[src/rtl/lector_destinos.sv]
// lector_destinos: round-robin drain of the D0/D1 destination FIFOs into a valid/ready word stream
module lector_destinos #(
    parameter int DATA_WIDTH = 6,
    parameter int CNT_WIDTH  = 8,
    parameter int ROUTE_BIT  = 4
) (
    input  logic                  clk,
    input  logic                  reset,
    input  logic                  enable,
    input  logic                  empty_fifo_D0,
    input  logic                  empty_fifo_D1,
    input  logic [DATA_WIDTH-1:0] data_out_D0,
    input  logic [DATA_WIDTH-1:0] data_out_D1,
    output logic                  D0_pop,
    output logic                  D1_pop,
    output logic [DATA_WIDTH-1:0] data_out,
    output logic                  valid_out,
    output logic                  dest_out,
    input  logic                  ready_in,
    output logic [CNT_WIDTH-1:0]  count_D0,
    output logic [CNT_WIDTH-1:0]  count_D1,
    output logic                  error_route,
    output logic                  idle_out
);
    typedef enum logic [1:0] {IDLE, CAPTURE, HOLD} state_t;

    state_t                state;
    logic                  last;
    logic                  pend_dest;
    logic                  can_pop;
    logic                  pop_go;
    logic                  sel;
    logic [DATA_WIDTH-1:0] word;

    assign can_pop  = enable & (!empty_fifo_D0 | !empty_fifo_D1);
    // On a tie take the FIFO not popped last; otherwise the only non-empty one.
    assign sel      = (!empty_fifo_D0 & !empty_fifo_D1) ? !last : empty_fifo_D0;
    // Pops only from IDLE or from HOLD in the same cycle the held word is accepted.
    assign pop_go   = !reset & can_pop & ((state == IDLE) | ((state == HOLD) & ready_in));
    assign D0_pop   = pop_go & !sel;
    assign D1_pop   = pop_go & sel;
    assign word     = pend_dest ? data_out_D1 : data_out_D0;
    assign idle_out = (state == IDLE) & empty_fifo_D0 & empty_fifo_D1;

    // Pop / capture / hold sequencing with counters and sticky route check.
    always_ff @(posedge clk or posedge reset) begin
        if (reset) begin
            state       <= IDLE;
            last        <= 1'b1;
            pend_dest   <= 1'b0;
            data_out    <= '0;
            dest_out    <= 1'b0;
            valid_out   <= 1'b0;
            count_D0    <= '0;
            count_D1    <= '0;
            error_route <= 1'b0;
        end else begin
            if (pop_go) begin
                pend_dest <= sel;
                last      <= sel;
            end
            case (state)
                IDLE: if (pop_go) state <= CAPTURE;
                CAPTURE: begin
                    data_out  <= word;
                    dest_out  <= pend_dest;
                    valid_out <= 1'b1;
                    if (pend_dest) count_D1 <= count_D1 + CNT_WIDTH'(1);
                    else count_D0 <= count_D0 + CNT_WIDTH'(1);
                    if (word[ROUTE_BIT] != pend_dest) error_route <= 1'b1;
                    state <= HOLD;
                end
                HOLD: if (ready_in) begin
                    valid_out <= 1'b0;
                    state     <= pop_go ? CAPTURE : IDLE;
                end
                default: state <= IDLE;
            endcase
        end
    end
endmodule

[config.mk]
export PLATFORM = asap7
export DESIGN_NAME = lector_destinos
export DESIGN_NICKNAME = d
export VERILOG_FILES = /design/src/rtl/lector_destinos.sv
export SDC_FILE = /design/constraint.sdc
export NUM_CORES = 1
export LEC_CHECK = 0
export BUFFER_PORTS_ARGS = -buffer_cell BUFx4_ASAP7_75t_R
export CAP_MARGIN = 15
export CORE_MARGIN = 0.75
export CORE_UTILIZATION = 56
export CORNER = WC
export DETAILED_ROUTE_END_ITERATION = 12
export PLACE_DENSITY = 0.86
export REMOVE_ABC_BUFFERS = 1
export SYNTH_ARGS = -nofsm -noshare
export SYNTH_HDL_FRONTEND = slang
export SYNTH_SLANG_ARGS = --single-unit
[constraint.sdc]
# times in ps, capacitances in fF
create_clock -name clk -period 897 [get_ports clk]
set_input_delay 179.4 -clock clk [delete_from_list [all_inputs] [get_ports clk]]
set_output_delay 179.4 -clock clk [all_outputs]
set_load 2 [all_outputs]
# --- Word level (Yosys, flattened, before mapping) ---
# Index checks and enable logic that the tools add are counted.
op_classes:
  addsub: 2
  n_eq_ne: 5
  n_mux: 8
  bitwise_logic: 12
  n_reduce_logical: 12
op_table:
  columns: ["operator", "count"]
  rows:
  - ["adder 8 x 1 -> 8 bit (second input constant)", 2]
  - ["AND reduction 2 bit", 5]
  - ["AND 1 bit", 9]
  - ["2-to-1 mux 6 bit", 1]
  - ["one-hot mux 2 bit (3 select lines)", 1]
  - ["zero test 1 bit", 5]
  - ["2-to-1 mux 2 bit", 2]
  - ["inequality test 2 bit (second input constant)", 2]
  - ["2-to-1 mux 1 bit", 3]
  - ["equality test 2 x 1 -> 1 bit (second input constant)", 1]
  - ["equality test 2 bit (second input constant)", 1]
  - ["zero test 2 bit", 1]
  - ["OR 1 bit", 2]
  - ["one-hot mux 1 bit (2 select lines)", 1]
  - ["nonzero test 2 bit", 1]
  - ["inequality test 1 bit", 1]
  - ["inverter 1 bit", 1]
totals:
  register_bits: 29
  inputBits: 18
  out_inout_bits: 28
  word_cells: 48

# --- Longest topological paths before layout ---
# Gate-level depths: netlist of the first run.
depth:
  word_depth: 8
  mapped_depth: 6
  ltp_nobuf: 4

# --- Worst setup path after synthesis of the first run ---
# No wires, ideal clock.
synth_path:
  kind: "in2out"
  start: "in ready_in"
  end: "out D1_pop"
  arrival_time_ps: 346.4
  slack_ps: 371.2
  path_stages: 5
  cell_sequence: "NOR2x1 OR4x1 INVx1 OA211x2 BUFx2"
synth_via:
  elab_chain_cells: 4
synth_rtl:
  columns: ["item", "line_no", "rtl"]
  rows:
  - ["start, declared", "19", "input logic ready_in,"]
  - ["AND 1 bit", "39", "assign pop_go = !reset & can_pop & ((state == IDLE) | ((state == HOLD) & ready_in));"]
  - ["OR 1 bit", "39", null]
  - ["AND 1 bit", "39", null]
  - ["AND 1 bit", "41", "assign D1_pop = pop_go & sel;"]
  - ["end, declared", "15", "output logic D1_pop,"]
# Every way passes these cells.

# --- Final worst setup path of the first run ---
layout_path:
  start: "reg state[1]"
  end: "out D0_pop"
layout_via:
  elab_chain_cells: 5
layout_rtl:
  columns: ["item", "line_no", "rtl"]
  rows:
  - ["start, declared", "27", "state_t state;"]
  - ["start signal, assigned", "75", "state <= pop_go ? CAPTURE : IDLE;"]
  - ["equality test 2 bit", "39", null]
  - ["AND 1 bit", "39", null]
  - ["OR 1 bit (*)", "39", null]
  - ["AND 1 bit (*)", "39", null]
  - ["AND 1 bit (*)", "40", "assign D0_pop = pop_go & !sel;"]
  - ["end, declared", "14", "output logic D0_pop,"]
# Mark *: on every way between the ends. The rest lies on a longest branch, timed or not.

==> results of run 1 <==
==> power groups by stage <==
stage	logic [mW]	registers (mW)	clock network [mW]
after floorplan	0.0222	0.0429	0
after global placement	0.0374	0.0437	0
after detailed placement	0.0378	0.0440	0
after CTS	0.0379	0.0433	0.0174
after global routing	0.0395	0.0440	0.0184
final	0.0375	0.0433	0.0173
==> state kept, by name, indices dropped and copies added (netlist names) <==
register and cells:
count_D0 8, count_D1 8, data_out 6, state 2
dest_out 1, error_route 1, last 1, pend_dest 1
valid_out 1
==> cells in the mapped netlist <==
master        n  area (um2)
AND4x1        1       0.102
OR2x2         1      0.0875
OR3x1         3       0.262
OR5x1         4       0.467
XNOR2x1       5       0.875
DFFASRHQNx1  29        11.0
OAI21x1       3       0.350
BUFx6f        1       0.146
XNOR2x2       8        1.28
BUFx2         2       0.146
AND3x1        2       0.175
OA211x2       7       0.816
NOR2x1        1      0.0875
AO21x1        5       0.437
AND2x2        4       0.350
OR4x1         5       0.510
BUFx3         1      0.0875
NAND2x1       8       0.700
AOI21x1       9        1.05
TIEHIx1       1      0.0437
AOI22x1       1       0.146
AOI211x1      1       0.175
INVx1        39        1.71
==> logic make-up after synthesis <==
group,synth area share
AOI/OAI and AO/OA,0.142
xor gates and xnor gates,0.103
other,0.00208
DFF,0.524
buffers and inverters,0.0993
and+or+nand+nor,0.131
==> how the worst max path moves through the flow <==
stage	startpoint	endpoint	slack (ps)
after CTS	state[1]$_DFFE_PP0P_	D0_pop	294
final	state[1]$_DFFE_PP0P_	D0_pop	296
after global placement	ready_in	D0_pop	312
after global routing	state[1]$_DFFE_PP0P_	D0_pop	274
after floorplan	ready_in	D1_pop	395
after detailed placement	ready_in	D0_pop	308
==> stage by stage <==
step            util  hold WS [ps]  power (mW)  setup WS, ps
6_report       0.782          82.8      0.0981           296
5_1_grt        0.782          83.8       0.102           274
4_1_cts        0.782          83.0      0.0987           294
3_5_place_dp   0.765          84.0      0.0819           308
3_3_place_gp   0.765          83.5      0.0811           312
2_1_floorplan      -          80.7      0.0651           395
==> metal layers <==
layer	share of wire	routed length, um	track usage
M4	0.081	28	0.0309
M7	0	0	0
M6	0	0	0
M2	0.33	114	0.155
M5	0.063	22	0.0379
M3	0.52	182	0.176
==> area by class of cell <==
cell class | count | area [um2] | area share
clock buffer | 7 | 0.612 | 0.0216
inverter | 39 | 1.72 | 0.0607
multi-input combinational | 68 | 7.87 | 0.278
sequential | 29 | 11.0 | 0.388
tap | 44 | 1.28 | 0.0453
tie | 29 | 1.27 | 0.0448
timing repair buffer | 45 | 4.59 | 0.162
==> critical path, cell delays in order, from the launching register on <==
cell,delay [ps]
DFFASRHQNx1,127
NOR2x1,41
OR4x1,75
AOI211x1,49
BUFx4,58
==> impl_metrics.ini, run 1 <==
[power_and_ir_drop]
worst_ir_drop_vdd_mv = 1.15
p_clk_frac = 0.176
p_per_area_nw_per_um2 = 3460
p_comb_frac = 0.383
p_leak_nw = 308
switching_power_mw = 0.0330
switching_share = 0.337
p_int_mw = 0.0648
p_seq_frac = 0.442

[clocking]
cts_buffers = 5
clk_latency_ps = 71
h-tree-depth = 2
cts_root_buf = BUFx2
cts_resized = 0
ctsHoldBuffers = 0
clkTransAtPathRegs_ps = 38
cts_tree = done
cts.path.max_buffers = 2
clock-sinks = 29
cts_setup_buffers = 0

[placement]
portBuffers = 45
hpwlAfterDp_um = 285
place_area_um2 = 27.7
gp_congestion = 0.505
dpl.cell_count = 254

[floorplan]
die_w_um = 7.62
pin_count = 46
num_rows = 22
core_um2 = 36.2
start_util = 0.579
die-area_um2 = 58.1
fp.dieH_um = 7.62

[finish]
final_cells = 261
drive_gt1_frac = 0.336
fill_cells = 203
final_cell_mix = BUFx4 (45), INVx1 (38), DFFASRHQNx1 (29), TIEHIx1 (29), AOI21x1 (9)
postLayoutCellArea_um2 = 28.3
layout_commonest_cell = BUFx4
synthToLayoutAreaGrowth_pct = 35.0
n_antenna_cell = 0
final_nets = 235

[grt]
grt_max_degree = 30
grt_pass1_wl_um = 600
grt_util_all_layers = 0.0817
grt_pass1_vias = 1459
overflow = 0

[setup_path]
arrival_ps = 422
start_kind = flop
r2r_slack_ps = 409
r2r_end = count_D0[7]$_DFFE_PP0P_
critPathCaptureType = output port
cp.required_ps = 718
r2r_cells = 4
timing.rr.start = pend_dest$_DFFE_PP0P_
critPathKind = flop to output port
path_max_fanout = 7

[logic_synthesis]
ys_warn_count = 1
ys_ff_latch = 29
syn_area_um2 = 21.0
seq_area_frac_synth = 0.524
synth_cell_type_count = 23
synthCells = 141
avgSynthCellArea_um2 = 0.149

[drt]
ant_nets = 0
drt_first_pass_iters = 2
drt_wl_total_um = 347
vias_per_cell = 5.46
drc = 0
num_vias = 1426
wire_per_inst_um = 1.33
drt_iter0_markers = 46

[sta]
worst_pin_slew_ps = 188
period_needed_ps = 601
period_share = 0.670
skew_ps = 5.25
hold_viol_final = 0
tns_ps = 0
rsz0062_at_grt = false
setup-violations-final = 0
maxSlewViolCount = 0
fmax_mhz = 1660
maxSlewHeadroom = 0.412

[status]
outcome = complete, no violations

[hold_path]
hold_path_class = flop to flop
worstHoldStart = data_out[0]$_DFFE_PP0P_
hold_end = data_out[0]$_DFFE_PP0P_
hold_depth = 1

[run]
maxCapViolations = 0
(Power assumes the default switching activity.)
==> run 2, diff against run 1 <==
Settings changed: ABC_AREA set to 1, CORE_UTILIZATION 56 to 53, PLACE_DENSITY 0.86 to 0.81.
Clock period 897 ps to 570 ps, I/O delays scaled along.
==> run 2 against run 1 <==
  * Highest routed layer unchanged
  * Clock power grew 57%
  * Via count up 6.6%
  * Final area rose by 8.1%
  * Wire length grew 4.6%
  * Core utilization fell by 5.8 points
  * Worst hold slack got worse by 5.8 ps
==> impl_metrics.ini, run 2 <==
[logic_synthesis]
async_reset_ff_frac = 1.00
synth.area.top_cells = DFFASRHQNx1 (48%), INVx1 (6.6%), NOR2x1 (5.0%), NAND2x1 (4.6%), XOR2x2 (4.2%)
synth_comb_area_leader = simple AND/OR/NAND/NOR gates
synth.most_common_cell = INVx1
seq_area_frac_synth = 0.485
synth_flop_cell = DFFASRHQNx1
ys_warn_count = 1
synthSimpleGateAreaFrac = 0.226
yosys.area.top_type = DFFASRHQNx1
synth_cell_type_count = 26
avgSynthCellArea_um2 = 0.148
synthAdderAreaFrac = 0
synth_top_cells_by_count = INVx1 (34), DFFASRHQNx1 (29), NOR2x1 (13), NAND2x1 (12), AO21x1 (10)
ys_ff_latch = 29
synth_xor_area_frac = 0.0656
synth_compound_area_frac = 0.133
syn_area_um2 = 22.7
synthCells = 153
yosysTopAreaCellShare = 0.485

[finish]
synthToLayoutAreaGrowth_pct = 35.0
n_antenna_cell = 0
final_nets = 253
drive_gt1_frac = 0.366
postLayoutCellArea_um2 = 30.6
final_core_util = 0.723
largest_registers = count_D0 (8), count_D1 (8), data_out (6)
layout_commonest_cell = BUFx4
final_cell_mix = BUFx4 (45), INVx1 (33), DFFASRHQNx1 (29), TIEHIx1 (29), NOR2x1 (13)

[setup_path]
timing.rr.start = pend_dest$_DFFE_PP0P_
critPathCaptureType = output port
cp-startpoint = state[0]$_DFFE_PP0P_
path_max_fanout = 5
cp.required_ps = 456
arrival_ps = 408
start_kind = flop
critPathKind = flop to output port

[drt]
ant_nets = 0
num_vias = 1520
drt_iter0_markers = 8
drc = 0
wire_per_inst_um = 1.28
vias_per_cell = 5.37
drt_first_pass_iters = 3
drt_wl_total_um = 363

[clocking]
clkTransAtPathRegs_ps = 37
cts_buffers = 5
cts_tree = done
ctsHoldBuffers = 0
clock-sinks = 29
clk_latency_ps = 72
cts_setup_buffers = 0
cts.path.max_buffers = 2
cts_root_buf = BUFx2
cts_resized = 0
h-tree-depth = 2

[floorplan]
fp.dieH_um = 8.04
core_um2 = 42.3
die-area_um2 = 64.7
start_util = 0.536
die_w_um = 8.04
num_rows = 24
pin_count = 46

[sta]
maxSlewViolCount = 0
tns_ps = 0
holdWs_ps = 77.0
fmax_mhz = 1920
hold_viol_final = 0
period_share = 0.916
worst_pin_slew_ps = 187
setup-violations-final = 0
rsz0062_at_grt = false
skew_ps = 6.61
maxSlewHeadroom = 0.417
period_needed_ps = 522

[power_and_ir_drop]
total_power_mw = 0.165
p_leak_nw = 331
p_per_area_nw_per_um2 = 5390
worst_ir_drop_vdd_mv = 1.11

[placement]
place_area_um2 = 29.9
hpwlAfterDp_um = 304
portBuffers = 45
gp_congestion = 0.518

[grt]
overflow = 0
grt_util_all_layers = 0.0778
grt_pass1_vias = 1497
grt_pass1_wl_um = 642
grt_max_degree = 30

[hold_path]
worstHoldStart = data_out_D1[2]
hold_path_class = primary input to flop

[run]
maxCapViolations = 0

[status]
outcome = complete, no violations
==> run 2: cell types whose count changed after synthesis, sizes merged, moves of 5 or more <==
cell   before  now
OR4         5    0
AO21        5   10
OA211       7    0
XOR2        0    9
OA21        0    5
NOR2        1   18
NAND2       8   16
AOI21       9    2
XNOR2      13    0
==> run 2: cell families (layout without fill, tap and decap cells) <==
| group | after synthesis | count (layout) |
|---|---|---|
| xor+xnor | 9 | 9 |
| other cells | 1 | 29 |
| compound gates | 28 | 28 |
| flops | 29 | 29 |
| buf+inv | 40 | 94 |
| simple gates | 46 | 46 |
==> run 2: worst paths after layout <==
| check | to | slack (ps) | depth (start not counted) |
|---|---|---|---|
| min reg2reg | data_out[4]$_DFFE_PP0P_ | 82 | 1 |
| min | data_out[2]$_DFFE_PP0P_ | 77 | 3 |
| max in group asynchronous | last$_DFFE_PP1P_ | 352 | 3 |
| max reg2reg | count_D1[6]$_DFFE_PP0P_ | 192 | 4 |
| max | D1_pop | 48 | 5 |
| min in group asynchronous | count_D1[0]$_DFFE_PP0P_ | 122 | 3 |
==> run 2: final cells by class <==
type                       count  area (um2)
clock buffer                   7       0.612
fill                         231        11.7
inverter                      39        1.92
multi-input combinational     83        9.62
sequential                    29        11.0
tap                           48        1.40
tie                           29        1.27
timing repair buffer          48        4.81
==> run 2: metal layers <==
| layer | track usage | wire length, um |
|---|---|---|
| M5 | 0.0359 | 22 |
| M3 | 0.160 | 185 |
| M4 | 0.0347 | 27 |
| M6 | 0 | 0 |
| M7 | 0 | 0 |
| M2 | 0.151 | 127 |
==> run 2: stage by stage <==
step,instances,setup slack (ps)
finish,283,47.9
global placement,274,106
CTS,281,11.8
global route,283,26.9
detailed placement,274,98.6
floorplan,180,35.8
==> run 2: where the power goes <==
group	leakage, nW	switching (mW)	internal, mW
Combinational	258	0.0321	0.0379
Clock	8.96	0.0143	0.0129
Sequential	63.2	0.0121	0.0555
Total	331	0.0585	0.106
==> run 2: critical path, cell delays in order, from the launching register on <==
cell	delay [ps]
DFFASRHQNx1	129
AND2x2	44
AND4x1	77
NAND2x2	34
INVx2	15
BUFx4	36
==> run 3, diff against run 2 <==
Settings changed: PLACE_DENSITY 0.81 to 0.88.
==> run 3 against run 2 <==
  * Die area unchanged
  * Sequential cell count unchanged
  * Clock power up 39%
  * Global-route usage rose by 0.36 points
  * Wire length increased by 7.7%
  * Final cell count stayed put
  * Critical path depth stayed put
  * Highest routed layer unchanged
==> impl_metrics.ini, run 3 (synthesis results as in run 2) <==
[floorplan]
num_rows = 24
die-area_um2 = 64.7
pin_count = 46
start_util = 0.536
fp.dieH_um = 8.04
core_um2 = 42.3
die_w_um = 8.04

[sta]
rsz0062_at_grt = false
holdWs_ps = 72.1
worst_pin_slew_ps = 198
period_share = 0.922
skew_ps = 5.94
fmax_mhz = 1900
hold_viol_final = 0
maxSlewViolCount = 0
finalWorstSetupSlack_ps = 44.6
setup-violations-final = 0
maxSlewHeadroom = 0.381
period_needed_ps = 525
tns_ps = 0

[placement]
place_area_um2 = 29.9
gp_congestion = 0.500
dpl.cell_count = 274
portBuffers = 45
place_worst_setup_slack_ps = 100
hpwlAfterDp_um = 306

[setup_path]
arrival_ps = 411
cp.required_ps = 456
path_max_fanout = 5
timing.rr.start = pend_dest$_DFFE_PP0P_
critPathKind = flop to output port
r2r_cells = 4
critPathCaptureType = output port
r2r_end = count_D1[6]$_DFFE_PP0P_
start_kind = flop
r2r_slack_ps = 195

[drt]
ant_nets = 0
num_vias = 1518
drt_iter0_markers = 37
dr_wl_m3_um = 195
vias_per_cell = 5.36
m2_length_um = 137
drc = 0
drt_wl_total_um = 391
wire_per_inst_um = 1.38
drt_first_pass_iters = 2
wl_m4_um = 37

[grt]
overflow = 0
grt_max_degree = 30
grt_pass1_vias = 1537
grt_util_all_layers = 0.0814
grt_pass1_wl_um = 661

[clocking]
clkTransAtPathRegs_ps = 43
h-tree-depth = 2
clk_latency_ps = 73
cts_root_buf = BUFx2
cts.path.max_buffers = 2
cts_resized = 0
clock-sinks = 29
cts_buffers = 5
cts_tree = done

[power_and_ir_drop]
switching_share = 0.344
switching_power_mw = 0.0604
p_int_mw = 0.115
p_per_area_nw_per_um2 = 5700
p_clk_frac = 0.215
p_leak_nw = 336
p_comb_frac = 0.400
worst_ir_drop_vdd_mv = 1.38
p_seq_frac = 0.385
total_power_mw = 0.176

[finish]
fill_cells = 222
multi_input_area_um2 = 9.62
layout_commonest_cell = BUFx4
regArea_um2 = 11.0
drive_gt1_frac = 0.366
final_cell_mix = BUFx4 (45), INVx1 (33), DFFASRHQNx1 (29), TIEHIx1 (29), NOR2x1 (13)
n_antenna_cell = 0
final_nets = 252
final_cells = 283
synthToLayoutAreaGrowth_pct = 36.1
final_core_util = 0.729
postLayoutCellArea_um2 = 30.9
largest_registers = count_D0 (8), count_D1 (8), data_out (6)

[run]
maxCapViolations = 0

[hold_path]
hold_end = data_out[2]$_DFFE_PP0P_
hold_depth = 3
hold_path_class = primary input to flop
worstHoldStart = data_out_D1[2]

[status]
outcome = complete, no violations
==> run 3: worst max path at each step <==
stage,startpoint,to,slack (ps),cells after the start
2_1_floorplan,reset,D1_pop,36,4
4_1_cts,state[1]$_DFFE_PP0P_,D1_pop,12,6
3_3_place_gp,state[1]$_DFFE_PP0P_,D1_pop,106,6
6_report,state[0]$_DFFE_PP0P_,D1_pop,45,5
3_5_place_dp,state[1]$_DFFE_PP0P_,D1_pop,100,6
5_1_grt,state[0]$_DFFE_PP0P_,D1_pop,29,5
==> run 3: metal layers <==
metal  vias up  global-route usage  part of all wire
M5           0              0.0359             0.051
M3          83               0.165              0.50
M2         820               0.162              0.35
M6           0                   0                 0
M4          28              0.0365             0.095
M7           -                   0                 0
M1         587                   -                 -
==> run 3: timing repair <==
action | in CTS | in global routing
setup buffers | 0 | 1
hold buffers | 0 | 0
hold endpoints to repair | 0 | 0
endpoints found under the setup margin | 0 | 1
==> run 3: area by class of cell <==
cell class,count,share of cell area
tie,29,0.0411
tap,48,0.0453
multi-input combinational,83,0.312
inverter,39,0.0624
timing repair buffer,47,0.154
clock buffer,8,0.0298
sequential,29,0.356
==> run 3: power groups by stage <==
stage	Clock, mW	Combinational (mW)	Sequential (mW)
after floorplan	0	0.0444	0.0675
after global placement	0	0.0694	0.0688
after detailed placement	0	0.0699	0.0691
after CTS	0.0382	0.0703	0.0680
after global routing	0.0400	0.0740	0.0687
final	0.0378	0.0703	0.0676
==> run 3: critical path: stages, from the launching register on <==
cell and delay (ps):
DFFASRHQNx1 130, AND2x2 45, AND4x1 78, NAND2x2 34, INVx2 15, BUFx4 36
